--- config.mk ---
export PLATFORM = ihp-sg13g2
export DESIGN_NAME = ttt_game_ctrl_flat
export DESIGN_NICKNAME = d
export VERILOG_FILES = /design/src/rtl/ttt_game_ctrl_if.sv /design/src/rtl/ttt_game_ctrl.sv /design/src/flat_wrapper.sv
export SDC_FILE = /design/constraint.sdc
export NUM_CORES = 1
export LEC_CHECK = 0
export BUFFER_PORTS_ARGS = -buffer_cell sg13g2_buf_2
export CORE_MARGIN = 24
export CORE_UTILIZATION = 59
export CTS_CLUSTER_DIAMETER = 100
export DETAILED_ROUTE_END_ITERATION = 7
export PLACE_DENSITY_LB_ADDON = 0.05
export SETUP_SLACK_MARGIN = 0.1
export SYNTH_ARGS = -nofsm -noshare
export SYNTH_HDL_FRONTEND = slang
export SYNTH_SLANG_ARGS = --single-unit
--- constraint.sdc ---
create_clock -name clk -period 2 [get_ports clk]
set_clock_uncertainty 0.15 [all_clocks]
set_input_delay 0.2 -clock clk [delete_from_list [all_inputs] [get_ports clk]]
set_output_delay 0.2 -clock clk [all_outputs]
set_load 0.05 [all_outputs]
--- src/rtl/ttt_game_ctrl_if.sv ---
// Keypad-to-sequencer bundle: raw key code in, board/game status out to the display blocks.
interface ttt_game_ctrl_if;
    logic [3:0]  key_data;
    logic        is_main;
    logic        is_turn_o;
    logic [17:0] board;
    logic [1:0]  result;
    logic [3:0]  move_count;
    logic        illegal;

    modport master (
        output key_data,
        input  is_main, is_turn_o, board, result, move_count, illegal
    );

    modport slave (
        input  key_data,
        output is_main, is_turn_o, board, result, move_count, illegal
    );
endinterface

--- src/rtl/ttt_game_ctrl.sv ---
// Tic-tac-toe sequencer: keypad debouncer plus MAIN/PLAY/CHECK/RESULT game FSM.
// state    | meaning
// S_MAIN   | idle main screen, board cleared, waiting for start
// S_PLAY   | waiting for a cell key from the player to move
// S_CHECK  | one cycle: evaluate lines for the mover, draw on 9th move
// S_RESULT | game over, board/result held until start
module ttt_game_ctrl #(
    parameter int unsigned DEB_CNT   = 16,
    parameter logic [3:0]  KEY_START = 4'd10,
    parameter logic [3:0]  KEY_ABORT = 4'd11
) (
    input  logic            clk,
    input  logic            rst_n,
    ttt_game_ctrl_if.slave  bus
);

    localparam logic [15:0] CNT_MAX = 16'(DEB_CNT - 1);

    typedef enum logic [1:0] {S_MAIN, S_PLAY, S_CHECK, S_RESULT} st_t;

    logic [3:0]  key_q;
    logic [15:0] cnt;
    logic [3:0]  key_st;
    logic        key_evt;
    logic [3:0]  key_code;

    st_t         st, st_nx;
    logic [17:0] board_r, board_nx;
    logic        turn_r, turn_nx;
    logic [3:0]  mc_r, mc_nx;
    logic [1:0]  res_r, res_nx;
    logic        ill_r, ill_nx;

    logic [8:0]  x_cells, o_cells, mover_cells;
    logic [4:0]  x_bit, o_bit, set_bit;
    logic        cell_key;

    // Events fire only on release-to-press of the stable code.
    always_ff @(posedge clk or negedge rst_n) begin
        if (!rst_n) begin
            key_q    <= 4'd0;
            cnt      <= 16'd0;
            key_st   <= 4'd0;
            key_evt  <= 1'b0;
            key_code <= 4'd0;
        end else begin
            key_q   <= bus.key_data;
            key_evt <= 1'b0;
            if (bus.key_data != key_q)
                cnt <= 16'd0;
            else if (cnt != CNT_MAX)
                cnt <= cnt + 16'd1;
            if (cnt == CNT_MAX) begin
                key_st <= key_q;
                if (key_st == 4'd0 && key_q != 4'd0) begin
                    key_evt  <= 1'b1;
                    key_code <= key_q;
                end
            end
        end
    end

    for (genvar g = 0; g < 9; g++) begin : g_cells
        assign x_cells[g] = board_r[16 - 2*g];
        assign o_cells[g] = board_r[17 - 2*g];
    end

    function automatic logic has_line(input logic [8:0] c);
        return (&c[2:0]) | (&c[5:3]) | (&c[8:6]) |
               (c[0] & c[3] & c[6]) | (c[1] & c[4] & c[7]) | (c[2] & c[5] & c[8]) |
               (c[0] & c[4] & c[8]) | (c[2] & c[4] & c[6]);
    endfunction

    assign x_bit       = 5'd18 - {key_code, 1'b0};
    assign o_bit       = x_bit + 5'd1;
    assign set_bit     = turn_r ? o_bit : x_bit;
    assign cell_key    = (key_code >= 4'd1) && (key_code <= 4'd9);
    assign mover_cells = turn_r ? o_cells : x_cells;

    always_ff @(posedge clk or negedge rst_n) begin
        if (!rst_n) begin
            st      <= S_MAIN;
            board_r <= 18'd0;
            turn_r  <= 1'b0;
            mc_r    <= 4'd0;
            res_r   <= 2'b00;
            ill_r   <= 1'b0;
        end else begin
            st      <= st_nx;
            board_r <= board_nx;
            turn_r  <= turn_nx;
            mc_r    <= mc_nx;
            res_r   <= res_nx;
            ill_r   <= ill_nx;
        end
    end

    always_comb begin
        st_nx    = st;
        board_nx = board_r;
        turn_nx  = turn_r;
        mc_nx    = mc_r;
        res_nx   = res_r;
        ill_nx   = 1'b0;
        if (key_evt && key_code == KEY_ABORT) begin
            st_nx    = S_MAIN;
            board_nx = 18'd0;
            turn_nx  = 1'b0;
            mc_nx    = 4'd0;
            res_nx   = 2'b00;
        end else begin
            case (st)
                S_MAIN: begin
                    board_nx = 18'd0;
                    turn_nx  = 1'b0;
                    mc_nx    = 4'd0;
                    res_nx   = 2'b00;
                    if (key_evt && key_code == KEY_START)
                        st_nx = S_PLAY;
                end
                S_PLAY: begin
                    if (key_evt && cell_key) begin
                        if (board_r[x_bit] | board_r[o_bit]) begin
                            ill_nx = 1'b1;
                        end else begin
                            board_nx[set_bit] = 1'b1;
                            mc_nx             = mc_r + 4'd1;
                            st_nx             = S_CHECK;
                        end
                    end
                end
                S_CHECK: begin
                    // A completed line wins even on the ninth move.
                    if (has_line(mover_cells)) begin
                        res_nx = turn_r ? 2'b10 : 2'b01;
                        st_nx  = S_RESULT;
                    end else if (mc_r == 4'd9) begin
                        res_nx = 2'b11;
                        st_nx  = S_RESULT;
                    end else begin
                        turn_nx = ~turn_r;
                        st_nx   = S_PLAY;
                    end
                end
                S_RESULT: begin
                    if (key_evt && key_code == KEY_START) begin
                        st_nx    = S_MAIN;
                        board_nx = 18'd0;
                        turn_nx  = 1'b0;
                        mc_nx    = 4'd0;
                        res_nx   = 2'b00;
                    end
                end
                default: st_nx = S_MAIN;
            endcase
        end
    end

    assign bus.is_main    = (st == S_MAIN);
    assign bus.is_turn_o  = turn_r;
    assign bus.board      = board_r;
    assign bus.result     = res_r;
    assign bus.move_count = mc_r;
    assign bus.illegal    = ill_r;

endmodule

--- src/flat_wrapper.sv ---
// flat-port wrapper written by rule: the top's interface ports become plain ports
module ttt_game_ctrl_flat 
#(
    parameter int unsigned DEB_CNT   = 16,
    parameter logic [3:0]  KEY_START = 4'd10,
    parameter logic [3:0]  KEY_ABORT = 4'd11
)
  (clk, rst_n, bus_key_data, bus_is_main, bus_is_turn_o, bus_board, bus_result, bus_move_count, bus_illegal);
  ttt_game_ctrl_if bus_i ();
  input  logic clk;
  input  logic rst_n;
  input wire logic [$bits(bus_i.key_data)-1:0] bus_key_data;
  output wire logic [$bits(bus_i.is_main)-1:0] bus_is_main;
  output wire logic [$bits(bus_i.is_turn_o)-1:0] bus_is_turn_o;
  output wire logic [$bits(bus_i.board)-1:0] bus_board;
  output wire logic [$bits(bus_i.result)-1:0] bus_result;
  output wire logic [$bits(bus_i.move_count)-1:0] bus_move_count;
  output wire logic [$bits(bus_i.illegal)-1:0] bus_illegal;
  assign bus_i.key_data = bus_key_data;
  assign bus_is_main = bus_i.is_main;
  assign bus_is_turn_o = bus_i.is_turn_o;
  assign bus_board = bus_i.board;
  assign bus_result = bus_i.result;
  assign bus_move_count = bus_i.move_count;
  assign bus_illegal = bus_i.illegal;
  ttt_game_ctrl #(.DEB_CNT(DEB_CNT), .KEY_START(KEY_START), .KEY_ABORT(KEY_ABORT)) u_core (.clk(clk), .rst_n(rst_n), .bus(bus_i));
endmodule
==> results of run 1 <==
[critical path, cell delays in order, from the launching register on]
cell,delay (ns)
dfrbpq_1,0.21
buf_1,0.15
nor2b_2,0.16
and3_2,0.18
nor2b_2,0.14
or2_1,0.14
buf_1,0.17
nand4_1,0.14
a21oi_1,0.11
[cells in the final DEF (no fill, tap or decap), types with 3 or more instances in the layout]
cell	instances
nor3_1	6
nor2b_1	6
mux2_1	11
dfrbpq_1	57
or3_1	3
nor4_1	9
and3_1	3
inv_1	36
nand4_1	15
or2_1	6
and2_1	6
nand2b_1	10
nand2_1	19
buf_2	32
nand3_1	17
buf_8	16
xnor2_1	8
nor2_1	29
buf_1	29
or4_1	8
a22oi_1	9
o21ai_1	16
xor2_1	8
dlygate4sd3_1	5
a21oi_1	29
[power by group]
| group | switching [mW] | internal, mW | total, mW |
|---|---|---|---|
| sequential | 0.00381 | 1.54 | 1.55 |
| combinational | 0.0221 | 0.0146 | 0.0368 |
| clock | 0.333 | 0.612 | 0.945 |
[final timing paths]
check | from | end | slack, ns | cells after the start
max in group asynchronous | rst_n | u_core.bus.board[17] | 0.86 | 4
hold reg to reg | u_core.bus.result[0] | u_core.bus.result[0] | 0.15 | 2
setup reg to reg | u_core.key_code[1] | u_core.bus.board[1] | 0.30 | 8
hold / removal | u_core.bus.result[0] | u_core.bus.result[0] | 0.15 | 2
setup / recovery | u_core.key_code[1] | u_core.bus.board[1] | 0.30 | 8
min in group asynchronous | rst_n | u_core.cnt[9] | 0.32 | 2
[through the flow]
stage,worst slack (ns),std cells,power [mW],utilization,hold WS (ns)
finish,0.301,406,2.53,0.691,0.146
detailed placement,0.351,377,1.59,0.635,0.142
floorplan,0.611,333,1.57,-,0.0822
CTS,0.336,406,2.55,0.691,0.151
global placement,0.386,377,1.59,0.635,0.138
global route,0.196,406,2.61,0.691,0.161
[synth_stat cells, drive strengths merged]
cell,count
nor2b,8
nor4,9
nand3,17
mux2,11
nor2,31
o21ai,16
inv,29
and4,1
or4,8
or3,3
buf,17
nor3,8
nand4,15
nand2b,10
a21oi,30
nand3b,1
or2,6
and3,4
a221oi,2
xor2,8
dfrbpq,57
and2,6
a22oi,9
nand2,19
xnor2,8
[registers in the layout, summed over array words and instances, names as in the netlist]
name	count
u_core.bus.illegal	1
u_core.st	2
u_core.key_code	4
u_core.key_q	4
u_core.key_st	4
u_core.cnt	16
u_core.bus.is_turn_o	1
u_core.bus.result	2
u_core.bus.board	18
u_core.bus.move_count	4
u_core.key_evt	1
[cell families (layout without fill, tap and decap cells)]
group	count (synthesis)	count (layout)	share of synthesized area
AOI/OAI and AO/OA	57	57	0.0990
xor gates and xnor gates	16	16	0.0418
buffers and inverters	46	119	0.0706
DFF	57	57	0.503
muxes	11	11	0.0359
and+or+nand+nor	146	146	0.250
[final cells by class]
class | count | area, um^2 | share of cell area
clock buffers | 17 | 392 | 0.0619
flip-flops and latches | 57 | 2790 | 0.441
clock inverters | 7 | 38.1 | 0.00602
inverters | 29 | 158 | 0.0249
repair buffers | 66 | 582 | 0.0920
multi-input cells | 230 | 2370 | 0.374
[metal layers]
layer	wire [um]	global-route usage	part of all wire
Metal5	44	0	0.0044
Metal4	447	0	0.045
Metal3	3950	0.0991	0.40
Metal2	5470	0.182	0.55
[what timing repair did]
item	in CTS	in global routing
gates resized for setup	0	0
setup buffers	0	0
hold buffers	5	0
endpoints found under the hold margin	10	0
==> results.cfg, run 1 <==
[outcome]
outcome = finished with violations
violations = max-fanout violations

[setup_path]
critical_path.endpoint_type = register
crit_type = reg2reg
cp.required_ns = 2.05
cp_max_fo = 7
cp.arrival_ns = 1.75
crit_path_start_kind = register

[layout]
fillCellCount = 454
design_area_um2 = 6330
syn_to_final_growth_pct = 14.0
diodes = 0
drive_gt1_frac = 0.143
fin_nets = 407

[die]
initial_core_util = 0.606
nWellTaps = 0
die-area_um2 = 21000
die_w_um = 145
core_um2 = 9160
die_h_um = 145
fp-row-count = 25
ios = 33

[global_routing]
antenna_found_initial = 0
track_usage = 0.0678
grt_pass1_wl_um = 16400
grt_pass1_vias = 2613
grt_max_degree = 17
grt-ovfl-total = 0

[cts]
cts_tree = built
clk_path_buf_depth = 2
htree_levels = 4
insertion_delay_ns = 0.33
clk_pin_slew_ns = 0.03
cts_buffers = 17
cts.sinks = 57
clockRootBuffer = buf_4

[detailed_routing]
num_vias = 2583
drc = 0
wl_um = 9910
detail-route-antenna-nets = 0
drt_first_pass_iters = 4
wire_per_inst_um = 24.4
vias_per_cell = 6.36
first_iter_violations = 174

[sta]
timing.setup.tns_ns = 0
worst_pin_slew_ns = 0.349
setup_viol = 0
fin_crit_ns = 1.70
post-route-period-util = 0.849
timing_hold_violations_final = 0
slew_violations = 0
rsz0062_at_grt = no
fmax_mhz = 589
relSlewSlack = 0.861
drv_fanout = 1

[min_path]
hp-class = reg2reg

[synth]
synth_area_um2 = 5550
synth.net_count = 339
yosysTopAreaCell = dfrbpq_1
syn_avg_cell_area_um2 = 16.7
yosysUniqueCellTypes = 33
synth.area.top_cells = dfrbpq_1, a21oi_1, nor2_1
ys_warn_count = 1
synth.ff_latch_count = 57
synth.top_cell.area_share = 0.503
synthCells = 333
ys_seq_area_frac = 0.503

[pwr]
power_density_nw_per_um2 = 400
power_leakage_nw = 209
ir_worst_vdd_mv = 5.14

[placed_design]
gp_congestion = 0.496
placed_area_um2 = 5820
io_buffer_count = 32
post-dp-hpwl_um = 7610

[job]
cap_violations = 0
(Power assumes the default switching activity.)
==> inputs of run 2 (changes only) <==
==> constraint.sdc (replaced) <==
create_clock -name clk -period 1.7 [get_ports clk]
set_clock_uncertainty 0.15 [all_clocks]
set_input_delay 0.17 -clock clk [delete_from_list [all_inputs] [get_ports clk]]
set_output_delay 0.17 -clock clk [all_outputs]
set_load 0.05 [all_outputs]
==> results.cfg, run 2 (synthesis results as in run 1) <==
[placed_design]
post-dp-hpwl_um = 7580
pre_cts_ws_ns = 0.166
placed_area_um2 = 5870
io_buffer_count = 32
gp_congestion = 0.498

[layout]
fillCellCount = 437
largest_reg_flops = 18
design_area_um2 = 6420
drive_gt1_frac = 0.157
regArea_um2 = 2790
multi_input_area_um2 = 2370
layout.cells.most_common = dfrbpq_1
fin_nets = 415
syn_to_final_growth_pct = 15.6
final_cell_mix = dfrbpq_1, inv_1, buf_2, buf_1
diodes = 0

[cts]
clk_pin_slew_ns = 0.03
htree_levels = 4
cts.sinks = 57
clk_path_buf_depth = 2
cts_buffers = 17
clockRootBuffer = buf_4
cts_tree = built
insertion_delay_ns = 0.33

[sta]
setup_viol = 0
timing.setup.tns_ns = 0
post-route-period-util = 0.900
fin_ws_ns = 0.169
drv_fanout = 1
fin_crit_ns = 1.53
rsz0062_at_grt = yes
relSlewSlack = 0.883
slew_violations = 0
fmax_mhz = 653
worst_pin_slew_ns = 0.295
timing_hold_violations_final = 0

[setup_path]
crit_path_start_kind = register
crit_chain = nor2b_2, and3_2, nor2b_2, or2_1, buf_8, a21oi_1, or3_1
reg2reg_from = u_core.key_code[1]
cp_slowest_cell = dfrbpq_1
cp.arrival_ns = 1.59
startpoint = u_core.key_code[1]
cp.required_ns = 1.76
critical_path.endpoint_type = register
cpMostUsedCell = nor2b_2
cp_max_fo = 8
crit_type = reg2reg
cp_slowest_stage_delay_ns = 0.22

[die]
initial_core_util = 0.606
ios = 33
die_w_um = 145
fp-row-count = 25
nWellTaps = 0
core_um2 = 9160
die_h_um = 145
die-area_um2 = 21000

[pwr]
power_density_nw_per_um2 = 464
ir_worst_vdd_mv = 5.01
power_leakage_nw = 207
p_sw_mw = 0.424
p_int_mw = 2.55
p_clk_frac = 0.374
pwr-share-comb = 0.015
p_sw_frac = 0.142
p_seq_frac = 0.611

[detailed_routing]
num_vias = 2659
first_iter_violations = 300
vias_per_cell = 6.42
wl_um = 10200
wire_per_inst_um = 24.7
drt_first_pass_iters = 4
drc = 0
detail-route-antenna-nets = 0

[outcome]
violations = max-fanout violations
outcome = finished with violations

[job]
cap_violations = 0

[global_routing]
grt_pass1_wl_um = 16400
grt-ovfl-total = 0
antenna_found_initial = 0
grt_pass1_vias = 2573
grt_max_degree = 17
track_usage = 0.0696

[min_path]
min-delay-start = u_core.bus.result[0]
hp-class = reg2reg
run 2: cell types whose count changed in the layout (fill, tap and decap cells not counted), sizes merged:
cell,delta
buf,+8
run 2: layout make-up:
| cell class | count | area share |
|---|---|---|
| Inverter | 29 | 0.0246 |
| Sequential cell | 57 | 0.435 |
| Clock inverter | 7 | 0.00594 |
| Timing Repair Buffer | 74 | 0.105 |
| Clock buffer | 17 | 0.0611 |
| Multi-Input combinational cell | 230 | 0.369 |
run 2: metrics by stage:
stage	util	total power, mW	hold slack, ns	instances
after global routing	0.701	3.08	0.128	414
after global placement	0.641	1.87	0.122	381
after detailed placement	0.641	1.87	0.122	381
after floorplan	-	1.85	0.0522	333
after CTS	0.697	3.00	0.144	411
final	0.701	2.98	0.148	414
run 2: power by group through the flow:
stage | combinational (mW) | clock, mW | sequential [mW]
final | 0.0433 | 1.11 | 1.82
after global routing | 0.0475 | 1.21 | 1.82
after floorplan | 0.00869 | 0 | 1.84
after global placement | 0.0362 | 0 | 1.84
after CTS | 0.0436 | 1.14 | 1.82
after detailed placement | 0.0365 | 0 | 1.84
run 2: final timing paths:
path                                                  to  slack, ns  cells after the start
min in group asynchronous            u_core.bus.board[2]       0.26                      2
worst max-delay path            u_core.bus.move_count[2]       0.17                      7
worst max register to register  u_core.bus.move_count[2]       0.17                      7
worst min register to register      u_core.bus.result[0]       0.15                      2
max in group asynchronous                  u_core.cnt[2]       0.64                      4
worst min-delay path                u_core.bus.result[0]       0.15                      2
run 2: routing by layer:
metal   global-route usage  vias to the layer above  wire [um]
Metal2               0.200                     1182       5550
Metal1                   -                     1363          -
Metal5                   0                        -         29
Metal3              0.0897                      111       3970
Metal4             0.00216                        3        657
run 2: repair_timing:
action | CTS | global route
pin swaps | 0 | 3
endpoints found under the setup margin | 1 | 15
resized for setup | 0 | 2
hold endpoints to repair | 7 | 0
setup buffers | 1 | 3
hold buffers | 5 | 0
run 2: critical path, delay by kind of cell, from the launching register on:
kind	cells	cell delay [ns]
and+or+nand+nor	5	0.84
buffers and inverters	1	0.14
AOI/OAI and AO/OA	1	0.07
DFF	1	0.22
==> inputs of run 3 (changes only) <==
--- a/config.mk
+++ b/config.mk
@@ -6,6 +6,7 @@
 export NUM_CORES = 1
 export LEC_CHECK = 0
 export BUFFER_PORTS_ARGS = -buffer_cell sg13g2_buf_2
+export CORE_ASPECT_RATIO = 2
 export CORE_MARGIN = 24
 export CORE_UTILIZATION = 59
 export CTS_CLUSTER_DIAMETER = 100
==> results.cfg, run 3 (synthesis results as in run 1) <==
[sta]
timing.setup.tns_ns = 0
fmax_mhz = 663
post-route-period-util = 0.887
relSlewSlack = 0.885
setup_viol = 0
fin_ws_ns = 0.192
rsz0062_at_grt = no
timing_hold_violations_final = 0
fin_crit_ns = 1.51
worst_pin_slew_ns = 0.289
slew_violations = 0
whs_ns = 0.148
drv_fanout = 1

[setup_path]
crit_path_start_kind = register
cp_max_fo = 7
crit_type = reg2reg
cp.required_ns = 1.76
worst_path_dominant_cell_family = simple AND/OR/NAND/NOR gates
crit_chain = buf_1, nand2b_1, nor4_1, o21ai_1, nand3_1, buf_2, or4_1, a21oi_2
cp.arrival_ns = 1.56
cp_slowest_stage_delay_ns = 0.24
critical_path.endpoint_type = register
crit_buf_inv = 2
cp_slowest_cell = or4_1

[pwr]
p_sw_mw = 0.419
p_int_mw = 2.55
power_density_nw_per_um2 = 461
p_sw_frac = 0.141
power_leakage_nw = 196
p_clk_frac = 0.373
power.total_mw = 2.97
ir_worst_vdd_mv = 5.13
p_seq_frac = 0.612
pwr-share-comb = 0.015

[global_routing]
grt-ovfl-total = 0
grt_max_degree = 17
grt_pass1_vias = 2469
grt_pass1_wl_um = 16500
track_usage = 0.0706
antenna_found_initial = 0

[layout]
drive_gt1_frac = 0.163
syn_to_final_growth_pct = 16.3
design_area_um2 = 6460
diodes = 0
final_cell_mix = dfrbpq_1, inv_1, buf_2, buf_1, nor2_1
layout.cells.most_common = dfrbpq_1
largest_reg_flops = 18
fin_cells = 416
final_core_util = 0.716
fin_nets = 417

[cts]
clockRootBuffer = buf_4
clk_pin_slew_ns = 0.03
htree_levels = 4
cts.sinks = 57
insertion_delay_ns = 0.33
clk_path_buf_depth = 2
cts_tree = built
cts_buffers = 17

[placed_design]
placed_area_um2 = 5880
io_buffer_count = 32
gp_congestion = 0.503
pre_cts_ws_ns = 0.132
post-dp-hpwl_um = 8230
dp.cells = 381

[outcome]
violations = max-fanout violations
outcome = finished with violations

[die]
die_h_um = 185
die_w_um = 117
initial_core_util = 0.616
ios = 33
fp-row-count = 35
die-area_um2 = 21600
core_um2 = 9020
nWellTaps = 0

[detailed_routing]
drt_first_pass_iters = 4
vias_per_cell = 6.46
num_vias = 2687
drc = 0
wire_per_inst_um = 25.5
wl_um = 10600
detail-route-antenna-nets = 0
first_iter_violations = 212

[job]
cap_violations = 0

[min_path]
hp-class = reg2reg
-- run 3: cell types whose count changed in the layout (fill, tap and decap cells not counted), sizes merged --
| cell | before | now |
|---|---|---|
| buf | 86 | 88 |
-- run 3: routing by layer --
| layer | global-route usage | wire (um) |
|---|---|---|
| Metal3 | 0.0828 | 3710 |
| Metal5 | 0 | 0 |
| Metal2 | 0.218 | 6230 |
| Metal4 | 0 | 674 |
-- run 3: tightest hold or removal path: stages, from the launching register on --
cell      delay, ns
dfrbpq_1       0.17
inv_1          0.03
o21ai_1        0.06
-- run 3: repair_timing --
action                     4_1_cts  5_1_grt
setup endpoints to repair        0       24
setup buffers                    0        6
gates resized for setup          0        8
hold endpoints to repair         8        0
hold buffers                     5        0
-- run 3: final timing paths --
check | from | endpoint | slack, ns | cells past startpoint
worst max-delay path | u_core.key_code[1] | u_core.bus.board[8] | 0.19 | 8
worst min-delay path | u_core.bus.result[1] | u_core.bus.result[1] | 0.15 | 2
worst max register to register | u_core.key_code[1] | u_core.bus.board[8] | 0.19 | 8
worst min register to register | u_core.bus.result[1] | u_core.bus.result[1] | 0.15 | 2
max in group asynchronous | rst_n | u_core.bus.is_turn_o | 0.70 | 4
min in group asynchronous | rst_n | u_core.cnt[14] | 0.31 | 2
-- run 3: cell type report --
cell class,count,area (um^2)
sequential,57,2790
clock buffer,17,392
fill,425,2560
clock inverter,7,38.1
inverter,29,158
multi-input combinational,230,2380
timing repair buffer,76,702
-- run 3: power by group through the flow --
stage          Sequential (mW)  Combinational (mW)  Clock [mW]
5_1_grt                   1.82              0.0499        1.19
4_1_cts                   1.82              0.0456        1.13
3_5_place_dp              1.84              0.0387           0
2_1_floorplan             1.84             0.00869           0
6_report                  1.82              0.0448        1.11
3_3_place_gp              1.84              0.0378           0
